===== config.mk =====
export PLATFORM = ihp-sg13g2
export DESIGN_NAME = alu_exec_unit
export DESIGN_NICKNAME = d
export VERILOG_FILES = /design/src/rtl/core_types_pkg.sv /design/src/rtl/alu_shift_step.sv /design/src/rtl/alu_exec_unit.sv
export SDC_FILE = /design/constraint.sdc
export NUM_CORES = 1
export LEC_CHECK = 0
export BUFFER_PORTS_ARGS = -buffer_cell sg13g2_buf_2
export CAP_MARGIN = 5
export CORE_UTILIZATION = 67
export DETAILED_ROUTE_END_ITERATION = 8
export PLACE_DENSITY = 0.89
export SKIP_CTS_REPAIR_TIMING = 1
export SLEW_MARGIN = 20
export SYNTH_ARGS = -nofsm -noshare
export SYNTH_HDL_FRONTEND = slang
export SYNTH_SLANG_ARGS = --single-unit

===== constraint.sdc =====
create_clock -name clk -period 6.4 [get_ports clk]
set_input_delay 1.28 -clock clk [delete_from_list [all_inputs] [get_ports clk]]
set_output_delay 1.28 -clock clk [all_outputs]
set_load 0.005 [all_outputs]

===== src/rtl/core_types_pkg.sv =====
// Shared core types: the ALU operation code, the execute-unit state enum and a shift classifier.
package core_types_pkg;

    typedef enum logic [3:0] {
        ALU_ADD  = 4'd0,
        ALU_SUB  = 4'd1,
        ALU_SLL  = 4'd2,
        ALU_SLT  = 4'd3,
        ALU_SLTU = 4'd4,
        ALU_XOR  = 4'd5,
        ALU_SRL  = 4'd6,
        ALU_SRA  = 4'd7,
        ALU_OR   = 4'd8,
        ALU_AND  = 4'd9
    } alu_op_t;

    typedef enum logic [1:0] {
        EXEC_IDLE  = 2'd0,
        EXEC_SHIFT = 2'd1,
        EXEC_DONE  = 2'd2
    } alu_exec_state_t;

    function automatic logic alu_is_shift(input alu_op_t op);
        return (op == ALU_SLL) || (op == ALU_SRL) || (op == ALU_SRA);
    endfunction

endpackage


===== src/rtl/alu_shift_step.sv =====
// One-bit shift of the iterative shifter's working register, selected by the shift op.
module alu_shift_step
    import core_types_pkg::*;
#(
    parameter int unsigned XLEN = 32
) (
    input  alu_op_t           op,
    input  logic [XLEN-1:0]   data,
    output logic [XLEN-1:0]   shifted
);

    always_comb begin
        shifted = data;
        case (op)
            ALU_SLL: shifted = {data[XLEN-2:0], 1'b0};
            ALU_SRL: shifted = {1'b0, data[XLEN-1:1]};
            ALU_SRA: shifted = {data[XLEN-1], data[XLEN-1:1]};
            default: shifted = data;
        endcase
    end

endmodule


===== src/rtl/alu_exec_unit.sv =====
// Execute-stage ALU with valid/ready in and out; shifts are iterative (1 bit/cycle) unless
// ALU_BARREL_SHIFT_EN is defined, in which case every op completes in a single cycle.
module alu_exec_unit
    import core_types_pkg::*;
#(
    parameter int unsigned XLEN = 32
) (
    input  logic              clk,
    input  logic              rst,
    input  logic              in_valid,
    output logic              in_ready,
    input  alu_op_t           alu_op,
    input  logic [XLEN-1:0]   operand_a,
    input  logic [XLEN-1:0]   operand_b,
    output logic              out_valid,
    input  logic              out_ready,
    output logic [XLEN-1:0]   result,
    output logic              busy
);

    localparam int unsigned SHAMT_W = $clog2(XLEN);

    alu_exec_state_t    state_q;
    alu_exec_state_t    state_d;
    logic               accept;
    logic               start_shift;
    logic [SHAMT_W-1:0] shamt;
    logic [XLEN-1:0]    alu_res;

    assign shamt  = operand_b[SHAMT_W-1:0];
    assign accept = in_valid && in_ready;

`ifdef ALU_BARREL_SHIFT_EN
    assign start_shift = 1'b0;
`else
    // A zero shift amount is just a pass-through and completes like any other op.
    assign start_shift = alu_is_shift(alu_op) && (shamt != '0);
`endif

    // Single-cycle result; unknown op codes fall back to ADD.
    always_comb begin
        alu_res = operand_a + operand_b;
        case (alu_op)
            ALU_ADD:  alu_res = operand_a + operand_b;
            ALU_SUB:  alu_res = operand_a - operand_b;
            ALU_SLT:  alu_res = XLEN'($signed(operand_a) < $signed(operand_b));
            ALU_SLTU: alu_res = XLEN'(operand_a < operand_b);
            ALU_XOR:  alu_res = operand_a ^ operand_b;
            ALU_OR:   alu_res = operand_a | operand_b;
            ALU_AND:  alu_res = operand_a & operand_b;
`ifdef ALU_BARREL_SHIFT_EN
            ALU_SLL:  alu_res = operand_a << shamt;
            ALU_SRL:  alu_res = operand_a >> shamt;
            ALU_SRA:  alu_res = XLEN'($signed(operand_a) >>> shamt);
`else
            ALU_SLL,
            ALU_SRL,
            ALU_SRA:  alu_res = operand_a;
`endif
            default:  alu_res = operand_a + operand_b;
        endcase
    end

`ifndef ALU_BARREL_SHIFT_EN
    logic [XLEN-1:0]    work_q;
    logic [XLEN-1:0]    work_step;
    logic [SHAMT_W-1:0] count_q;
    alu_op_t            shift_op_q;
    logic               shift_last;

    alu_shift_step #(
        .XLEN    (XLEN)
    ) u_shift_step (
        .op      (shift_op_q),
        .data    (work_q),
        .shifted (work_step)
    );

    assign shift_last = (count_q == SHAMT_W'(1));

    // Iterative shifter working register and remaining-bit counter.
    always_ff @(posedge clk) begin
        if (rst) begin
            work_q     <= '0;
            count_q    <= '0;
            shift_op_q <= ALU_ADD;
        end else if (accept && start_shift) begin
            work_q     <= operand_a;
            count_q    <= shamt;
            shift_op_q <= alu_op;
        end else if (state_q == EXEC_SHIFT) begin
            work_q     <= work_step;
            count_q    <= count_q - SHAMT_W'(1);
        end
    end
`endif

    // Result register: loaded on single-cycle accepts or on the final shift step.
    always_ff @(posedge clk) begin
        if (rst) begin
            result <= '0;
        end else if (accept && !start_shift) begin
            result <= alu_res;
`ifndef ALU_BARREL_SHIFT_EN
        end else if ((state_q == EXEC_SHIFT) && shift_last) begin
            result <= work_step;
`endif
        end
    end

    always_ff @(posedge clk) begin
        if (rst) begin
            state_q <= EXEC_IDLE;
        end else begin
            state_q <= state_d;
        end
    end

    always_comb begin
        state_d = state_q;
        case (state_q)
            EXEC_IDLE: begin
                if (accept) begin
                    state_d = start_shift ? EXEC_SHIFT : EXEC_DONE;
                end
            end
`ifndef ALU_BARREL_SHIFT_EN
            EXEC_SHIFT: begin
                if (shift_last) begin
                    state_d = EXEC_DONE;
                end
            end
`endif
            EXEC_DONE: begin
                // A simultaneous accept hands straight over to the next op without a bubble.
                if (accept) begin
                    state_d = start_shift ? EXEC_SHIFT : EXEC_DONE;
                end else if (out_ready) begin
                    state_d = EXEC_IDLE;
                end
            end
            default: state_d = EXEC_IDLE;
        endcase
    end

    always_comb begin
        in_ready  = 1'b0;
        out_valid = 1'b0;
        busy      = 1'b0;
        case (state_q)
            EXEC_IDLE: in_ready = !rst;
`ifndef ALU_BARREL_SHIFT_EN
            EXEC_SHIFT: busy = 1'b1;
`endif
            EXEC_DONE: begin
                out_valid = 1'b1;
                in_ready  = !rst && out_ready;
            end
            default: ;
        endcase
    end

endmodule


Word level (Yosys, flattened, before mapping)

Index checks and enable logic that the tools add are counted.

Register bits: 75
Input bits: 72
Logic and storage cells: 64

Add/subtract/negate cells: 3
Magnitude comparators: 2
Eq/ne operators: 18
Mux-type cells: 17
Bitwise logic cells: 3
Reductions and logical operators: 16

Operator list:

| cell                                                               | count |
|---|---|
| 32-bit one-hot mux with 7 select lines                             | 1 |
| 32-bit two-way mux                                                 | 4 |
| 32-bit one-hot mux with 3 select lines                             | 1 |
| 32-bit less-than comparator                                        | 2 |
| 32-bit adder                                                       | 1 |
| 32-bit AND                                                         | 1 |
| 32-bit bitwise OR                                                  | 1 |
| 32-bit subtractor                                                  | 1 |
| 32-bit XOR                                                         | 1 |
| 4-bit by 3-bit == test with 1-bit output, second input constant    | 6 |
| 4-bit by 2-bit == test with 1-bit output, second input constant    | 3 |
| 2-bit two-way mux                                                  | 5 |
| 5-bit two-way mux                                                  | 2 |
| 4-bit == test, second input constant                               | 2 |
| 1-bit logical AND                                                  | 6 |
| 2-bit one-hot mux with 3 select lines                              | 1 |
| 5-bit by 1-bit == test with 1-bit output, second input constant    | 1 |
| 5-bit nonzero test                                                 | 1 |
| 5-bit by 1-bit subtractor with 5-bit output, second input constant | 1 |
| 4-bit by 1-bit == test with 1-bit output, second input constant    | 1 |
| 2-bit != test, second input constant                               | 2 |
| 2-bit nonzero test                                                 | 2 |
| 3-bit != test, second input constant                               | 1 |
| 3-bit AND reduction                                                | 1 |
| 8 further kinds                                                    | 11 |

Logic depth before layout (Yosys ltp)

Gate-level depths: netlist of the first run.

Depth after elaboration: 7
Mapped depth: 16

Hierarchy

From an unflattened synthesis of the first run, not the netlist that was laid out.

Cells, all modules: 1551
Area, all modules: 17772.3 um^2

Modules (own cells, without submodules):

| module         | instances | cells an instance | area each (um^2) |
|---|---|---|---|
| alu_exec_unit  | 1         | 1400              | 16141.1 |
| alu_shift_step | 1         | 151               | 1631.1 |

Least setup slack after synthesis of the first run

No wires, ideal clock.

Kind: input-to-reg
Start: input port operand_a[1]
End: register result[31]
Library setup time: 0.138 ns
Data arrival time: 3.100 ns
Data required time: 6.262 ns
Path slack: 3.162 ns
Cell stages on the path: 15
Cells stage by stage: buf_8 > nor2b_2 > o21ai_1 > buf_8 > a221oi_1 > or3_2 > and3_1 > a221oi_1 > buf_4 > o21ai_1 > a221oi_1 > nor3_2 > mux2_1 > a221oi_1 > a221oi_1

Longest elaborated chain between the ends: 3

RTL lines:

| element                                           | line                                                          | source |
|---|---|---|
| start: declaration                                | alu_exec_unit.sv:13                                           | `input logic [XLEN-1:0] operand_a,` |
| 32-bit adder or 32-bit subtractor (tied branches) | alu_exec_unit.sv:44, alu_exec_unit.sv:60, alu_exec_unit.sv:45 |  |
| 32-bit one-hot mux with 7 select lines (*)        | alu_exec_unit.sv:43                                           | `case (alu_op)` |
| 32-bit two-way mux (*)                            | alu_exec_unit.sv:102                                          | `end else if (accept && !start_shift) begin` |
| end signal: assignment                            | alu_exec_unit.sv:103                                          | `result <= alu_res;` |
| end signal: assignment                            | alu_exec_unit.sv:106                                          | `result <= work_step;` |
| end: declaration                                  | alu_exec_unit.sv:17                                           | `output logic [XLEN-1:0] result,` |

Mark *: on every way between the ends. The rest lies on a longest branch, timed or not.
A chain may end at the register's enable or synchronous reset.

Worst setup path after layout of the first run

Start: input port operand_a[1]
End: register result[25]

Same word-level chain as after synthesis.

==> results of run 1 <==
[routing by layer]
layer	track usage, %	up-vias	part of all wire, %
Metal5	0	-	0.25
Metal4	1.858	18	13
Metal3	22.46	947	40
Metal2	41.55	5155	46
Metal1	-	5440	-
[sequential cells by signal, summed over array words and instances (netlist names)]
register	count
result	32
work_q	32
count_q	5
shift_op_q	4
state_q	2
[cells by family after synthesis]
logic type                share of synthesized area, %
and+or+nand+nor                                  31.60
muxes                                           0.8814
xor gates and xnor gates                         3.830
buffers and inverters                            10.65
AOI/OAI and AO/OA                                30.96
DFF                                              22.03
other                                          0.04353
[power by group]
group	internal [µW]	total [µW]	switching (µW)
logic	136	369	233
registers	664	675	11.3
clock network	376	536	160
[worst max-delay path by stage]
| stage | to |
|---|---|
| 6_report | result[25] |
| 3_3_place_gp | result[25] |
| 5_1_grt | result[29] |
| 2_1_floorplan | result[31] |
| 4_1_cts | result[25] |
| 3_5_place_dp | result[25] |
[synthesized netlist by cell type (all sizes together) (2+ instances only)]
master	n	area share, %
nand3	36	2.0
buf	155	8.8
dfrbpq	75	22
mux2	8	0.88
and2	67	3.6
nor2b	34	1.9
xnor2	25	2.2
inv	48	1.6
nor2	185	8.1
or4	2	0.17
nand2	110	4.8
nor3	46	2.6
xor2	19	1.7
and3	12	0.91
o21ai	176	9.6
a21oi	133	7.3
and4	2	0.17
a22oi	48	3.1
dlygate4sd2	3	0.26
or3	6	0.47
nor4	29	1.9
nand2b	53	2.9
a21o	30	2.3
nand4	12	0.78
nand3b	5	0.38
or2	18	0.98
a221oi	100	8.7
[final cells by class]
| cell class | count | area share, % |
|---|---|---|
| Clock inverter | 5 | 0.1475 |
| Sequential cell | 75 | 19.92 |
| Clock buffer | 17 | 4.062 |
| Tie cell | 75 | 2.951 |
| Timing Repair Buffer | 245 | 10.68 |
| Multi-Input combinational cell | 1156 | 60.81 |
| Inverter | 48 | 1.426 |
[worst min-delay path, stage by stage, from the launching register on]
cell and delay (ns):
dfrbpq_1 0.18, inv_1 0.04, nor3_1 0.04
[metrics by stage]
stage / worst slack, ns / utilization (%) / area, µm² / total power, µW
after floorplan: 3.162 / - / 17210 / 942.6
after global placement: 2.629 / 72.42 / 17670 / 1025
after detailed placement: 2.552 / 72.42 / 17670 / 1036
after CTS: 2.847 / 75.60 / 18450 / 1573
after global routing: 2.553 / 75.60 / 18450 / 1638
final: 2.786 / 75.60 / 18450 / 1580
[cells in the final DEF (no fill, tap or decap), types with 29 or more instances in the layout]
cell type  count
tiehi         75
buf_2        106
nand2_1      110
nor4_1        29
buf_1        139
nand2b_1      53
a21o_1        30
a221oi_1     100
o21ai_1      176
a21oi_1      132
dfrbpq_1      75
nor2b_1       33
nor2_1       183
nor3_1        44
inv_1         52
and2_1        67
nand3_1       36
a22oi_1       48
==> results.ini, run 1 <==
[drt]
wl_metal4_mm = 5.812
post_drt_wl_per_cell_um = 27.59
ant_nets = 0
vias = 11560
wl_metal3_mm = 18.01
via_per_inst = 7.131
drt_iter0_markers = 1504
drc = 0
wl_mm = 44.72
firstDrtPassIters = 5
metal2Wirelength_mm = 20.78

[worst_setup_path]
worst_ep_arrival_time_ns = 3.79
cp_common_cell = a221oi_1
slowest_stage = a221oi_1
crit_start = operand_a[1]
path_class = in -> reg
cp_num_cells = 13
r2r_cells = 11
path_buf_inv = 1
r2r-start = state_q[1]
worstPathMaxFanout = 8
worst_setup_path_start_kind = input port
ff2ff_setup_slack_ns = 4.25
worstPathCellList = buf_2, nor2b_2, o21ai_1, a221oi_1, or3_2, and3_1, a221oi_1, a221oi_1, o21ai_1, and3_1, mux2_1, a221oi_1, nor4_1
r2r-end = result[25]
critPathRequiredTime_ns = 6.57
endpoint_kind = register
cpLargestDelayFamily = compound AO/OA/AOI/OAI gates
worst_path_largest_cell_delay_ns = 0.38

[timing]
final.setup.tns_ns = 0
hold_ws_ns = 0.3039
finalSetupViolCount = 0
drv_fanout = 1
hold_violations = 0
rsz0062_at_grt = false
maxSlewViolCount = 0
slew_headroom_pct = 76.46
finClkSkew_ns = 0.007969
fmax_ghz = 0.2767
worst_pin_slew_ns = 0.5903
post-route-min-period_ns = 3.614
finalCritPeriodShare_pct = 56.47

[global_routing]
grt_pass1_wl_mm = 69.21
overflow = 0
grt_max_degree = 17
antenna_found_initial = 0
grt_pass1_vias = 10370
grt_usage_pct = 15.92

[floorplanning]
rows = 41
initial_core_util_pct = 68.34
die_h_um = 192.8
core_area_mm2 = 0.02440
die_x_um = 192.8
dieArea_mm2 = 0.03716
num_io_pins = 107
n_tap_cell = 0

[hold_path]
hold_path_end = shift_op_q[3]
worstHoldPathCells = 2
worstHoldStart = shift_op_q[3]
holdCritPathClass = reg -> reg

[run]
maxCapViolCount = 0

[placed_design]
place_congestion = 0.5306
dp_cells = 1599
port_buffers = 106
hpwl_mm = 35.54

[layout]
area_delta_synth_final_pct = 10.62
final-seq-area_mm2 = 0.003674
final_layout_size_suffix_gt1_share_pct = 8.143
stdcell_count = 1621
n_antenna_cell = 0
multiInputGateArea_mm2 = 0.01122
nets = 1690
n_fill_cell = 1226

[synth]
synth.yosys.warnings = 1
synth_cell_types = 39
syn_inst = 1438
yosysSeqAreaShare_pct = 22.03
syn_area_mm2 = 0.01668
ys_seq_elements = 75
synthFlopType = dfrbpq_1
syn_avg_cell_area_um2 = 11.60

[cts]
cts_buffer_depth = 2
cts.clk_slew.worst_paths_ns = 0.03
cts_htree_levels = 4
clock_sinks = 75
numCtsBuffers = 17
cts_tree = built
cts_root_buffer = buf_8
clock_latency_ns = 0.30

[power]
p_leak_uw = 0.4605
pwr_density_cell_mw_per_mm2 = 85.65
peakVddDrop_mv = 2.305

[status]
status = finished with violations
violations = max-fanout violations

(Power assumes the default switching activity.)
==> run 2: changes to the inputs <==
--- a/config.mk
+++ b/config.mk
@@ -7,9 +7,9 @@
 export LEC_CHECK = 0
 export BUFFER_PORTS_ARGS = -buffer_cell sg13g2_buf_2
 export CAP_MARGIN = 5
-export CORE_UTILIZATION = 67
+export CORE_UTILIZATION = 62
 export DETAILED_ROUTE_END_ITERATION = 8
-export PLACE_DENSITY = 0.89
+export PLACE_DENSITY = 0.83
 export SKIP_CTS_REPAIR_TIMING = 1
 export SLEW_MARGIN = 20
 export SYNTH_ARGS = -nofsm -noshare
==> constraint.sdc (replaced) <==
create_clock -name clk -period 3.57 [get_ports clk]
set_input_delay 0.714 -clock clk [delete_from_list [all_inputs] [get_ports clk]]
set_output_delay 0.714 -clock clk [all_outputs]
set_load 0.005 [all_outputs]
==> run 2 against run 1 <==
The flow still finishes with violations (max-fanout violations); core utilization shrank 6.2 points; flip-flop and latch count is the same; worst hold slack lost 0.013 ns; clock skew shrank 0.0050 ns; routed wire length grew 0.40%; design area grew 0.14%; critical endpoint unchanged.
==> results.ini, run 2 (synthesis results as in run 1) <==
[power]
intPower_uw = 2109
p_seq_share_pct = 42.8
switching_share_pct = 25.51
p_clk_share_pct = 33.9
pwr_density_cell_mw_per_mm2 = 153.3
power_switching_uw = 722.6
comb_power_share_pct = 23.4
peakVddDrop_mv = 7.107
p_leak_uw = 0.5761

[status]
violations = max-fanout violations
status = finished with violations

[floorplanning]
initial_core_util_pct = 62.68
die_x_um = 199.0
die_h_um = 199.0
rows = 43
dieArea_mm2 = 0.03960
n_tap_cell = 0
core_area_mm2 = 0.02660
num_io_pins = 107

[timing]
rsz0062_at_grt = false
final.setup.tns_ns = 0
finalSetupViolCount = 0
fmax_ghz = 0.3440
finClkSkew_ns = 0.003010
fin_ws_ns = 0.6628
finalCritPeriodShare_pct = 81.43
post-route-min-period_ns = 2.907
hold_ws_ns = 0.2909
drv_fanout = 1
worst_pin_slew_ns = 0.5555
maxSlewViolCount = 0
slew_headroom_pct = 77.85
hold_violations = 0

[drt]
post_drt_wl_per_cell_um = 27.65
metal2Wirelength_mm = 20.83
wl_metal4_mm = 5.434
drc = 0
vias = 11480
top_layer_used = Metal5
wl_mm = 44.90
firstDrtPassIters = 5
ant_nets = 0
via_per_inst = 7.066
drt_iter0_markers = 1382
wl_metal3_mm = 18.47

[layout]
nets = 1693
postLayoutCellArea_mm2 = 0.01847
n_fill_cell = 1491
final_common_cell = nor2_1
reg.largest.list = result x32, work_q x32, count_q x5
final_layout_size_suffix_gt1_share_pct = 8.251
area_delta_synth_final_pct = 10.77
n_antenna_cell = 0
final_cell_mix = 183 x nor2_1, 176 x o21ai_1, 140 x buf_1

[global_routing]
grt_usage_pct = 14.89
grt_pass1_wl_mm = 69.30
overflow = 0
grt_max_degree = 17
antenna_found_initial = 0
grt_pass1_vias = 10450

[worst_setup_path]
worstPathMaxFanout = 6
worst_setup_path_start_kind = input port
worstPathCellList = buf_2, buf_1, nor2b_1, a221oi_1, a21o_1, or3_2, and3_1, a221oi_1, a221oi_1, o21ai_1, and3_1, mux2_1, a221oi_1, nor4_1
path_class = in -> reg
cpLargestDelayFamily = compound AO/OA/AOI/OAI gates
critPathRequiredTime_ns = 3.74
slowest_stage = a221oi_1
cp_common_cell = a221oi_1
crit_start = operand_b[6]
endpoint_kind = register
r2r-start = count_q[0]
worst_path_largest_cell_delay_ns = 0.36
worst_ep_arrival_time_ns = 3.07
path_buf_inv = 2

[placed_design]
hpwl_mm = 36.25
dpl-instance-area_mm2 = 0.01770
place_congestion = 0.5393
dp_slack_ns = 0.3960
port_buffers = 106

[hold_path]
worstHoldStart = shift_op_q[3]
holdCritPathClass = reg -> reg

[cts]
clock_sinks = 75
cts_root_buffer = buf_8
cts_htree_levels = 4
cts_tree = built
cts.clk_slew.worst_paths_ns = 0.03
clock_latency_ns = 0.29
cts_buffer_depth = 2
numCtsBuffers = 17

[run]
maxCapViolCount = 0

[run 2: worst min-delay path, delay by kind of cell (launching register included)]
family,cells,cell delay (ns)
and+or+nand+nor,1,0.04
buffers and inverters,1,0.04
DFF,1,0.18
[run 2: power by group through the flow]
| stage | Combinational (µW) | Clock (µW) | Sequential [µW] |
|---|---|---|---|
| floorplan | 477 | 0 | 1210 |
| global placement | 625 | 0 | 1220 |
| detailed placement | 640 | 0 | 1220 |
| CTS | 645 | 967 | 1210 |
| global route | 724 | 1000 | 1210 |
| finish | 662 | 960 | 1210 |
[run 2: metal layers]
layer | up-vias | global-route usage, %
Metal1 | 5445 | -
Metal2 | 5168 | 38.56
Metal3 | 831 | 21.55
Metal4 | 31 | 1.376
Metal5 | - | 0
[run 2: final timing paths]
| path | to | slack, ns | cells past startpoint |
|---|---|---|---|
| worst max-delay path | result[25] | 0.66 | 14 |
| worst min-delay path | shift_op_q[3] | 0.29 | 2 |
| worst max register to register | result[8] | 1.62 | 11 |
| worst min register to register | shift_op_q[3] | 0.29 | 2 |
[run 2: layout make-up]
| type | count | area, µm² | area share (%) |
|---|---|---|---|
| flip-flops and latches | 75 | 3674 | 19.89 |
| clock buffers | 17 | 749.3 | 4.057 |
| inverters | 48 | 263.1 | 1.424 |
| multi-input cells | 1156 | 11220 | 60.73 |
| tie cells | 75 | 544.3 | 2.947 |
| clock inverters | 5 | 27.22 | 0.1473 |
| repair buffers | 248 | 1996 | 10.80 |
[run 2: stage by stage]
step           cells  util (%)  power [µW]
2_1_floorplan   1512         -        1690
3_3_place_gp    1602     66.51        1845
3_5_place_dp    1602     66.51        1860
4_1_cts         1624     69.43        2822
5_1_grt         1624     69.43        2938
6_report        1624     69.43        2832
